==> src/rtl/mux_scan_ctrl.sv <==
// mux_scan_ctrl: steps a downstream 4:1 mux through the enabled channels,
// waits a programmable settle time on each one, and captures mux_y into a
// per-channel result word. Supports single-shot and continuous scanning.
//
//   state  | meaning
//   -------+------------------------------------------------------------
//   IDLE   | selects parked at channel a, waiting for an accepted start
//   SETTLE | holding a channel for dwell+1 cycles, capture on the last one
//   DONE   | one cycle presenting the finished result, then idle or rescan
module mux_scan_ctrl #(
    parameter int DWELL_W = 8
) (
    input  logic               clk,
    input  logic               rst,
    input  logic               start,
    input  logic               stop,
    input  logic               cont,
    input  logic [3:0]         en_mask,
    input  logic [DWELL_W-1:0] dwell,
    input  logic               mux_y,
    output logic               s1,
    output logic               s2,
    output logic               busy,
    output logic [3:0]         sample,
    output logic               sample_valid,
    output logic               mask_err
);

    typedef enum logic [1:0] {
        IDLE   = 2'd0,
        SETTLE = 2'd1,
        DONE   = 2'd2
    } state_t;

    state_t             state;
    logic [1:0]         ch;
    logic [DWELL_W-1:0] dwell_cnt;
    logic               cont_q;
    logic [3:0]         mask_q;
    logic [DWELL_W-1:0] dwell_q;
    logic [3:0]         work;

    logic [1:0]         first_in;
    logic [1:0]         first_q;
    logic [1:0]         nxt_ch;
    logic               nxt_valid;
    logic [3:0]         cap_word;
    logic               dwell_hit;

    // Selects come straight from the channel register.
    assign s1 = ch[0];
    assign s2 = ch[1];

    assign dwell_hit = (dwell_cnt == dwell_q);

    // Lowest enabled channel, for the incoming mask and for the latched one.
    always_comb begin
        first_in = 2'd0;
        first_q  = 2'd0;
        for (int i = 3; i >= 0; i--) begin
            if (en_mask[i]) first_in = 2'(i);
            if (mask_q[i])  first_q  = 2'(i);
        end
    end

    // Next enabled channel above the current one; disabled channels cost nothing.
    always_comb begin
        nxt_valid = 1'b0;
        nxt_ch    = ch;
        for (int i = 3; i >= 0; i--) begin
            if ((i > int'(ch)) && mask_q[i]) begin
                nxt_valid = 1'b1;
                nxt_ch    = 2'(i);
            end
        end
    end

    // Working word with the current channel's capture merged in, so the final
    // channel's bit lands in sample in the same edge that enters DONE.
    always_comb begin
        cap_word     = work;
        cap_word[ch] = mux_y;
    end

    // Scan sequencer with registered outputs; stop aborts from any state.
    always_ff @(posedge clk) begin
        if (rst) begin
            state        <= IDLE;
            ch           <= 2'd0;
            dwell_cnt    <= '0;
            cont_q       <= 1'b0;
            mask_q       <= 4'd0;
            dwell_q      <= '0;
            work         <= 4'd0;
            busy         <= 1'b0;
            sample       <= 4'd0;
            sample_valid <= 1'b0;
            mask_err     <= 1'b0;
        end else begin
            sample_valid <= 1'b0;
            mask_err     <= 1'b0;
            if (stop) begin
                state     <= IDLE;
                ch        <= 2'd0;
                dwell_cnt <= '0;
                busy      <= 1'b0;
            end else begin
                case (state)
                    IDLE: begin
                        ch   <= 2'd0;
                        busy <= 1'b0;
                        if (start) begin
                            if (en_mask != 4'd0) begin
                                cont_q    <= cont;
                                mask_q    <= en_mask;
                                dwell_q   <= dwell;
                                work      <= 4'd0;
                                ch        <= first_in;
                                dwell_cnt <= '0;
                                busy      <= 1'b1;
                                state     <= SETTLE;
                            end else begin
                                mask_err <= 1'b1;
                            end
                        end
                    end
                    SETTLE: begin
                        if (dwell_hit) begin
                            work      <= cap_word;
                            dwell_cnt <= '0;
                            if (nxt_valid) begin
                                ch <= nxt_ch;
                            end else begin
                                sample       <= cap_word;
                                sample_valid <= 1'b1;
                                state        <= DONE;
                            end
                        end else begin
                            dwell_cnt <= dwell_cnt + DWELL_W'(1);
                        end
                    end
                    DONE: begin
                        if (cont_q) begin
                            ch        <= first_q;
                            work      <= 4'd0;
                            dwell_cnt <= '0;
                            state     <= SETTLE;
                        end else begin
                            ch    <= 2'd0;
                            busy  <= 1'b0;
                            state <= IDLE;
                        end
                    end
                    default: begin
                        ch        <= 2'd0;
                        dwell_cnt <= '0;
                        busy      <= 1'b0;
                        state     <= IDLE;
                    end
                endcase
            end
        end
    end

endmodule
==> config.mk <==
export PLATFORM = asap7
export DESIGN_NAME = mux_scan_ctrl
export DESIGN_NICKNAME = d
export VERILOG_FILES = /design/src/rtl/mux_scan_ctrl.sv
export SDC_FILE = /design/constraint.sdc
export NUM_CORES = 1
export LEC_CHECK = 0
export BUFFER_PORTS_ARGS = -buffer_cell BUFx3_ASAP7_75t_R
export CAP_MARGIN = 10
export CORE_MARGIN = 1.2
export CORE_UTILIZATION = 50
export CORNER = BC
export DETAILED_ROUTE_END_ITERATION = 16
export GPL_TIMING_DRIVEN = 0
export PLACE_DENSITY = 0.78
export SLEW_MARGIN = 15
export SYNTH_ARGS = -nofsm -noshare
export SYNTH_HDL_FRONTEND = slang
export SYNTH_SLANG_ARGS = --single-unit
==> constraint.sdc <==
# times in ps, capacitances in fF
create_clock -name clk -period 580 [get_ports clk]
set_clock_uncertainty 5 [all_clocks]
set_input_delay 116 -clock clk [delete_from_list [all_inputs] [get_ports clk]]
set_output_delay 116 -clock clk [all_outputs]
set_load 2 [all_outputs]
==> results of run 1 <==
==> cell type report <==
| class | count | area, µm² |
|---|---|---|
| Multi-Input combinational cell | 152 | 16.26 |
| Fill cell | 294 | 21.01 |
| Timing Repair Buffer | 25 | 2.187 |
| Clock inverter | 1 | 0.07290 |
| Buffer | 11 | 0.9914 |
| Clock buffer | 7 | 1.035 |
| Sequential cell | 36 | 10.50 |
| Tap cell | 54 | 1.575 |
| Inverter | 25 | 1.094 |
==> routing by layer <==
metal | up-vias | GRT usage (%) | wire length [µm]
M7 | - | 0 | 0
M6 | 0 | 0 | 0
M5 | 0 | 2.249 | 15
M4 | 15 | 2.900 | 49
M3 | 110 | 11.67 | 225
M2 | 1096 | 14.28 | 200
M1 | 842 | - | -
==> Yosys cell counts, drive strengths merged <==
| cell | instances | share of area, % |
|---|---|---|
| AND2 | 7 | 2.1 |
| AND3 | 14 | 4.2 |
| AND4 | 4 | 1.4 |
| AND5 | 4 | 1.6 |
| AO21 | 20 | 6.2 |
| AO221 | 1 | 0.51 |
| AO31 | 1 | 0.81 |
| AOI21 | 1 | 0.40 |
| AOI211 | 4 | 2.4 |
| BUF | 11 | 3.4 |
| DFFHQN | 36 | 36 |
| INV | 25 | 3.8 |
| NAND2 | 25 | 7.8 |
| NAND3 | 1 | 1.0 |
| NOR2 | 12 | 3.8 |
| NOR3 | 2 | 1.1 |
| OA21 | 5 | 1.8 |
| OA211 | 22 | 8.9 |
| OAI21 | 3 | 1.2 |
| OR2 | 2 | 0.61 |
| OR3 | 8 | 2.5 |
| OR4 | 4 | 1.5 |
| OR5 | 2 | 0.81 |
| XNOR2 | 8 | 4.5 |
| XOR2 | 2 | 1.1 |
==> worst max-delay path, cell delays in order (launching register included) <==
cell	delay (ps)
DFFHQNx1	38
BUFx2	22
INVx1	17
BUFx3	19
==> flip-flops by register name, indices dropped and copies added, names as in the netlist <==
name / count
busy: 1
ch: 2
cont_q: 1
dwell_cnt: 8
dwell_q: 8
mask_err: 1
mask_q: 4
sample: 4
sample_valid: 1
state: 2
work: 4
==> power breakdown <==
group,switching (mW),total [mW],internal (mW),leakage [nW]
logic,0.0196,0.0390,0.0194,15.1
registers,0.00350,0.101,0.0977,5.90
clock network,0.0344,0.0816,0.0471,0.951
total,0.0576,0.222,0.164,21.9
==> path summary, 6_finish.rpt <==
check / from / end / slack (ps) / cells after the start
max reg2reg: state[0] / work[0] / 365 / 6
min reg2reg: sample[2] / sample[2] / 36 / 1
min: sample[2] / sample[2] / 36 / 1
max: ch[0] / s1 / 323 / 3
==> logic make-up after synthesis <==
| logic type | Yosys count | synth area share (%) |
|---|---|---|
| buffers and inverters | 36 | 7.230 |
| flip-flops | 36 | 36.40 |
| XOR/XNOR | 10 | 5.612 |
| AND/OR/NAND/NOR | 85 | 28.56 |
| AO/OA/AOI/OAI | 57 | 22.19 |
==> metrics.md, run 1 <==
| Metric | Value |
|---|---|
| CTS tree | done |
| Non-filler instance count after layout | roughly 310 |
| Syn Area/Cell | approximately 0.13 µm² |
| Req. time, crit path | approximately 460 ps |
| Setup Total Neg Slack | 0 ps |
| CP Capture Type | output port |
| CTS Buffer Depth | 2 |
| Critical path class | reg2out |
| Port Buf Inserts | 25 |
| Endpoints failing hold | 0 |
| Nets | between 200 and 300 |
| Iter 0 DRT Violations | between 40 and 50 |
| Slew margin rel. | around 80% |
| Ant diodes | 0 |
| Minimum clock period | between 200 and 300 ps |
| Post-DR vias/cell | 6.633 |
| Yosys reg bits | 36 |
| Final WL | about 500 µm |
| Hold buffer count at cts | 0 |
| Clk sink count | 36 |
| Starting density of the core | about 53% |
| Final period util | 44.32% |
| Commonest non-fill, non-tap cell in the layout | DFFHQNx1 |
| Area delta synth->final | 16.89% |
| DIE HEIGHT | 9.994 µm |
| Worst slack at placement | 305.5 ps |
| Synth unique cells | 33 |
| Count of pins over their slew limit | 0 |
| DR vias | around 2100 |
| VDD IR max | ~2.6 mV |
| Cell Area, Synth | 28.84 µm² |
| Commonest non-fill, non-tap cells in the layout | 36 x DFFHQNx1, 28 x BUFx3, 25 x INVx1 |
| Syn_nets | between 200 and 250 |
| Share of cells above drive strength 1 | between 30% and 40% |
| DRC errors left | 0 |
| Status | complete, no violations |
| Number of global-route vias before repair | between 1500 and 2000 |
| Max Clock Freq | ~3900 MHz |
| CP arrival | 136 ps |
| Final instance area | 33.71 µm² |
| # resized after CTS | 0 |
| Dpl cell area | 32.60 µm² |
| Max_cap viols | 0 |
| I/O pins | 27 |
| First-pass GRT wire length | 812 µm |
| Die area | 99.88 µm² |
| Gr usage total | under 10% |
| Clk slew on worst S/H paths | approximately 26 ps |
| Routed wire per std cell | about 1.6 µm |
| CP Max Fanout | 7 |
| Core area | ~55 µm² |
| Final setup fails | 0 |
| CP startpoint kind | register |
| TritonCTS Buffers | 5 |
| Die width | between 9 and 10 µm |
| Post-synthesis sequential area ratio | 36.40% |
| HP Class | reg2reg |
| Post-route total power | about 0.22 mW |
| Final Util | around 62% |
| Worst-margin pin slew | around 64 ps |
| Setup WS post-layout | roughly 320 ps |
| Clk root buf | BUFx2 |
| Routability cong. | between 0.5 and 0.6 |
| Ys Warns | 1 |
| WHS | ~36 ps |
| First-pass iteration count of the detailed router | 2 |
| Clock latency on the worst-skew pair | 40 ps |
| Largest net degree at the start of global routing | 13 |
| Grt total ovfl | 0 |
| H-tree depth | 2 |
| Detailed Place HPWL | approximately 380 µm |
| Post-Syn Instances | roughly 220 |
| Leakage | between 20 and 25 nW |
| Row count | 27 |
| Placed cell count | a little over 300 |
| Setup bufs post-CTS | 0 |
| RSZ-0062 raised after global routing | false |
| Final ANT Viol Nets | 0 |
| Power Density | 6580 nW/µm² |
Note: power is estimated with default switching activity, not from simulation.
==> inputs of run 2 (changes only) <==
--- a/config.mk
+++ b/config.mk
@@ -12,7 +12,7 @@
 export CORNER = BC
 export DETAILED_ROUTE_END_ITERATION = 16
 export GPL_TIMING_DRIVEN = 0
-export PLACE_DENSITY = 0.78
+export PLACE_DENSITY = 0.8
 export SLEW_MARGIN = 15
 export SYNTH_ARGS = -nofsm -noshare
 export SYNTH_HDL_FRONTEND = slang
==> constraint.sdc (replaced) <==
# times in ps, capacitances in fF
create_clock -name clk -period 215 [get_ports clk]
set_clock_uncertainty 5 [all_clocks]
set_input_delay 43 -clock clk [delete_from_list [all_inputs] [get_ports clk]]
set_output_delay 43 -clock clk [all_outputs]
set_load 2 [all_outputs]
==> run 2 against run 1 <==
Net effect:
- combinational power grew to 2.7 times the previous value
- final cell count unchanged
- clock-buffer cell count rose by 1
- critical path depth increased by 3
- sequential share of layout area rose by 0.095 points
- clock power is 140% higher
- final area down 0.30%
- sequential power rose to 2.7 times the previous value
- via count down 5.0%
- routed wire length is 1.4% higher
- critical path type is now reg2reg
- largest power group unchanged
==> metrics.md, run 2 (synthesis gave the netlist of run 1 again) <==
| Metric | Value |
|---|---|
| Cell-internal power | about 0.42 mW |
| Die area | 99.88 µm² |
| CTS Buffer Depth | 2 |
| Clk root buf | BUFx2 |
| VDD IR max | roughly 3.7 mV |
| First-pass GRT wire length | approximately 850 µm |
| DRC errors left | 0 |
| Grt total ovfl | 0 |
| FF-to-FF path depth | 6 |
| RSZ-0062 raised after global routing | false |
| Worst-margin pin slew | roughly 46 ps |
| CP Capture Type | register |
| Clock latency on the worst-skew pair | 39 ps |
| Clk slew on worst S/H paths | around 25 ps |
| Count of pins over their slew limit | 0 |
| Final period util | between 90 and 100% |
| Gr usage total | 6.530% |
| Sequence of cells on the critical path | INVx1 > NAND2x2 > AOI21x1 > BUFx3 > OR5x1 > OAI21x1 |
| H-tree depth | 2 |
| Iter 0 DRT Violations | 25 |
| CP arrival | ~220 ps |
| Commonest non-fill, non-tap cell in the layout | DFFHQNx1 |
| Number of cells on the worst hold path | 2 |
| DIE HEIGHT | between 9 and 10 µm |
| Final instance area | 33.61 µm² |
| Top cell family by delay on the critical path | simple AND/OR/NAND/NOR gates |
| CTS tree | done |
| Dpl cell area | ~33 µm² |
| Setup bufs post-CTS | 0 |
| FILL cells | 300 |
| Port Buf Inserts | 25 |
| TritonCTS Buffers | 5 |
| Comb power frac | 18.6% |
| First-pass iteration count of the detailed router | 3 |
| Number of global-route vias before repair | 1928 |
| Share of cells above drive strength 1 | roughly two fifths |
| Commonest non-fill, non-tap cells in the layout | 36 x DFFHQNx1, 28 x BUFx3, 25 x INVx1 |
| Footprint of the multi-input gates | around 16 µm² |
| Ant diodes | 0 |
| Row count | 27 |
| Worst path slowest cell | DFFHQNx1 |
| CP startpoint kind | register |
| Final setup fails | 0 |
| Status | complete, no violations |
| Detailed Place HPWL | 394 µm |
| Endpoints failing hold | 0 |
| HP Class | in2reg |
| Critical path depth | 6 |
| DR vias | approximately 2000 |
| CP Max Fanout | 10 |
| Starting density of the core | ~53% |
| Post-DR vias/cell | roughly 6.3 |
| Nets | ~270 |
| Area delta synth->final | 16.53% |
| Die width | around 10 µm |
| Reg area | about 10 µm² |
| # resized after CTS | 0 |
| Critical path class | reg2reg |
| Delay of the slowest cell on the worst path | 55 ps |
| Part of the power in registers | a little under half |
| Final ANT Viol Nets | 0 |
| Power Density | between 15000 and 20000 nW/µm² |
| Max_cap viols | 0 |
| Minimum clock period | approximately 200 ps |
| Slew margin rel. | a little under nine tenths |
| Req. time, crit path | approximately 240 ps |
| Leakage | 21.80 nW |
| Psw | 0.1498 mW |
| Final WL | between 400 and 500 µm |
| I/O pins | 27 |
| Core area | 54.72 µm² |
| Crit path buffers/inverters | 2 |
| Routed wire per std cell | approximately 1.6 µm |
| Max Clock Freq | roughly 5000 MHz |
| Hold buffer count at cts | 0 |
| Setup Total Neg Slack | 0 ps |
| Biggest regs | dwell_cnt x8, dwell_q x8 |
| Routability cong. | about 0.54 |
| Clk sink count | 36 |
| Sw Ratio | 26.24% |
| Clock share of power | between 30% and 40% |
| Largest net degree at the start of global routing | 12 |
run 2: power groups by stage:
stage               registers [mW]  logic (mW)  clock network (mW)
finish                       0.273       0.106               0.192
global route                 0.274       0.111               0.201
detailed placement           0.283       0.106                   0
floorplan                    0.282      0.0837                   0
CTS                          0.273       0.106               0.193
global placement             0.283       0.104                   0
run 2: area by class of cell:
class                      count  area share [%]
sequential                    36           31.24
multi-input combinational    152           48.55
inverter                      25           3.254
clock buffer                   8           2.820
tap                           54           4.685
timing repair buffer          25           6.508
buffer                        11           2.950
run 2: path summary, 6_finish.rpt:
check / slack, ps / from / endpoint
setup / recovery: 16 / state[0] / work[0]
hold / removal: 15 / rst / sample[2]
setup reg to reg: 16 / state[0] / work[0]
hold reg to reg: 36 / sample[2] / sample[2]
run 2: through the flow:
stage / std cells / hold WS [ps] / worst slack (ps) / power, mW / utilization [%]
global route: 311 / 13.38 / 6.158 / 0.5858 / 61.42
CTS: 311 / 14.69 / 3.894 / 0.5714 / 61.31
global placement: 303 / 35.39 / 9.398 / 0.3873 / 59.58
detailed placement: 303 / 35.55 / 6.990 / 0.3887 / 59.58
floorplan: 224 / 34.07 / 21.59 / 0.3657 / -
finish: 311 / 14.83 / 15.64 / 0.5708 / 61.42
run 2: metal layers:
metal  share of wire (%)  vias up  track usage, %  wire [µm]
M1                     -      842               -          -
M2                    42     1008           14.61        209
M3                    47       95           12.32        234
M4                   8.0       15           2.819         40
M5                   2.8        0           1.994         14
M6                     0        0               0          0
M7                     0        -               0          0
==> inputs of run 3 (changes only) <==
==> constraint.sdc (replaced) <==
# times in ps, capacitances in fF
create_clock -name clk -period 215 [get_ports clk]
set_clock_uncertainty 5 [all_clocks]
set_input_delay 10.75 -clock clk [delete_from_list [all_inputs] [get_ports clk]]
set_output_delay 10.75 -clock clk [all_outputs]
set_load 2 [all_outputs]
==> run 3 against run 2 <==
Net effect:
- fmax shrank 0.88%
- sequential share of layout area shrank 2.0 points
- hold slack lost 10 ps
- largest power group unchanged
==> metrics.md, run 3 (synthesis gave the netlist of run 1 again) <==
| Metric | Value |
|---|---|
| Status | complete, no violations |
| Row count | 27 |
| Starting density of the core | 52.70% |
| DR vias | around 2200 |
| Req. time, crit path | approximately 240 ps |
| Post-DR vias/cell | approximately 6.3 |
| Power Density | ~16000 nW/µm² |
| Minimum clock period | approximately 200 ps |
| CP arrival | around 220 ps |
| DRC errors left | 0 |
| Footprint of the multi-input gates | approximately 16 µm² |
| RSZ-0062 raised after global routing | false |
| Worst-margin pin slew | roughly 46 ps |
| Critical path class | reg2reg |
| Reg area | about 10 µm² |
| Count of pins over their slew limit | 0 |
| Core area | between 50 and 60 µm² |
| CP startpoint kind | register |
| Final WL | about 540 µm |
| Leakage | between 20 and 25 nW |
| Commonest non-fill, non-tap cell in the layout | BUFx2 |
| CP Max Fanout | 10 |
| First-pass iteration count of the detailed router | 2 |
| Max Clock Freq | between 4000 and 5000 MHz |
| Die width | 9.994 µm |
| Grt total ovfl | 0 |
| DIE HEIGHT | around 10 µm |
| Nets | between 300 and 400 |
| Port Buf Inserts | 25 |
| Commonest non-fill, non-tap cells in the layout | 43 x BUFx2, 36 x DFFHQNx1, 28 x BUFx3 |
| Gr usage total | approximately 7.1% |
| Routability cong. | 0.5392 |
| FILL cells | between 200 and 300 |
| Setup bufs post-CTS | 0 |
| Ant diodes | 0 |
| Endpoints failing hold | 0 |
| Dpl cell area | between 30 and 40 µm² |
| Routed wire per std cell | around 1.6 µm |
| Die area | 99.88 µm² |
| Clk root buf | BUFx2 |
| Setup Total Neg Slack | 0 ps |
| Biggest regs | dwell_cnt x8, dwell_q x8 |
| Iter 0 DRT Violations | 10 |
| Clk sink count | 36 |
| Max_cap viols | 0 |
| Area delta synth->final | 24.62% |
| Final period util | about 94% |
| Final instance area | around 36 µm² |
| Clock latency on the worst-skew pair | between 30 and 40 ps |
| Clk slew on worst S/H paths | between 20 and 30 ps |
| Slew margin rel. | between 80 and 90% |
| Number of global-route vias before repair | around 2100 |
| Detailed Place HPWL | approximately 390 µm |
| HP Class | in2reg |
| Final setup fails | 0 |
| Largest net degree at the start of global routing | 12 |
| First-pass GRT wire length | roughly 900 µm |
| H-tree depth | 2 |
| Final ANT Viol Nets | 0 |
| VDD IR max | between 3 and 4 mV |
| CP Capture Type | register |
| I/O pins | 27 |
| CTS tree | done |
| CTS Buffer Depth | 2 |
| Share of cells above drive strength 1 | a little under half |
| TritonCTS Buffers | 5 |
## run 3: area by class of cell
type	instances	area share, %
well taps	54	4.381
flip-flops and latches	36	29.21
plain buffers	11	2.759
multi-input cells	152	45.40
clock buffers	8	2.637
repair buffers	57	12.58
inverters	25	3.043
## run 3: worst max-delay path, cell delays in order (launching register included)
cell and delay [ps]:
DFFHQNx1 55, INVx1 25, NAND2x2 27, AOI21x1 13
BUFx3 22, OR5x1 36, OAI21x1 7
## run 3: final timing paths
path	from	end	slack, ps	cells after the start
setup reg to reg	state[0]	work[0]	14	6
hold / removal	start	state[0]	5	4
setup / recovery	state[0]	work[0]	14	6
hold reg to reg	sample[2]	sample[2]	36	1
## run 3: routing by layer
metal	GRT usage [%]	vias to the layer above	wire [µm]
M4	2.737	14	38
M7	0	-	0
M1	-	906	-
M5	2.121	0	14
M2	15.48	1151	224
M3	14.10	107	265
M6	0	0	0
## run 3: timing repair
action                                 CTS  global route
setup endpoints to repair                0             2
hold buffers                            32             0
endpoints found under the hold margin   24             0
resized for setup                        0             1
## run 3: stage by stage
stage / hold slack [ps] / std cells / util [%] / setup WS (ps) / total power [mW]
CTS: 2.681 / 343 / 65.57 / 3.894 / 0.5837
floorplan: 11.96 / 224 / - / 21.59 / 0.3657
detailed placement: 26.14 / 303 / 59.58 / 6.990 / 0.3887
global placement: 24.85 / 303 / 59.58 / 9.398 / 0.3873
finish: 4.567 / 343 / 65.68 / 13.87 / 0.5855
global route: 3.681 / 343 / 65.68 / 5.959 / 0.5995
## run 3: where the power goes
part | total (mW) | internal (mW) | switching, mW
Clock | 0.193 | 0.105 | 0.0877
Combinational | 0.120 | 0.0617 | 0.0578
Sequential | 0.273 | 0.263 | 0.00957
Total | 0.585 | 0.430 | 0.155
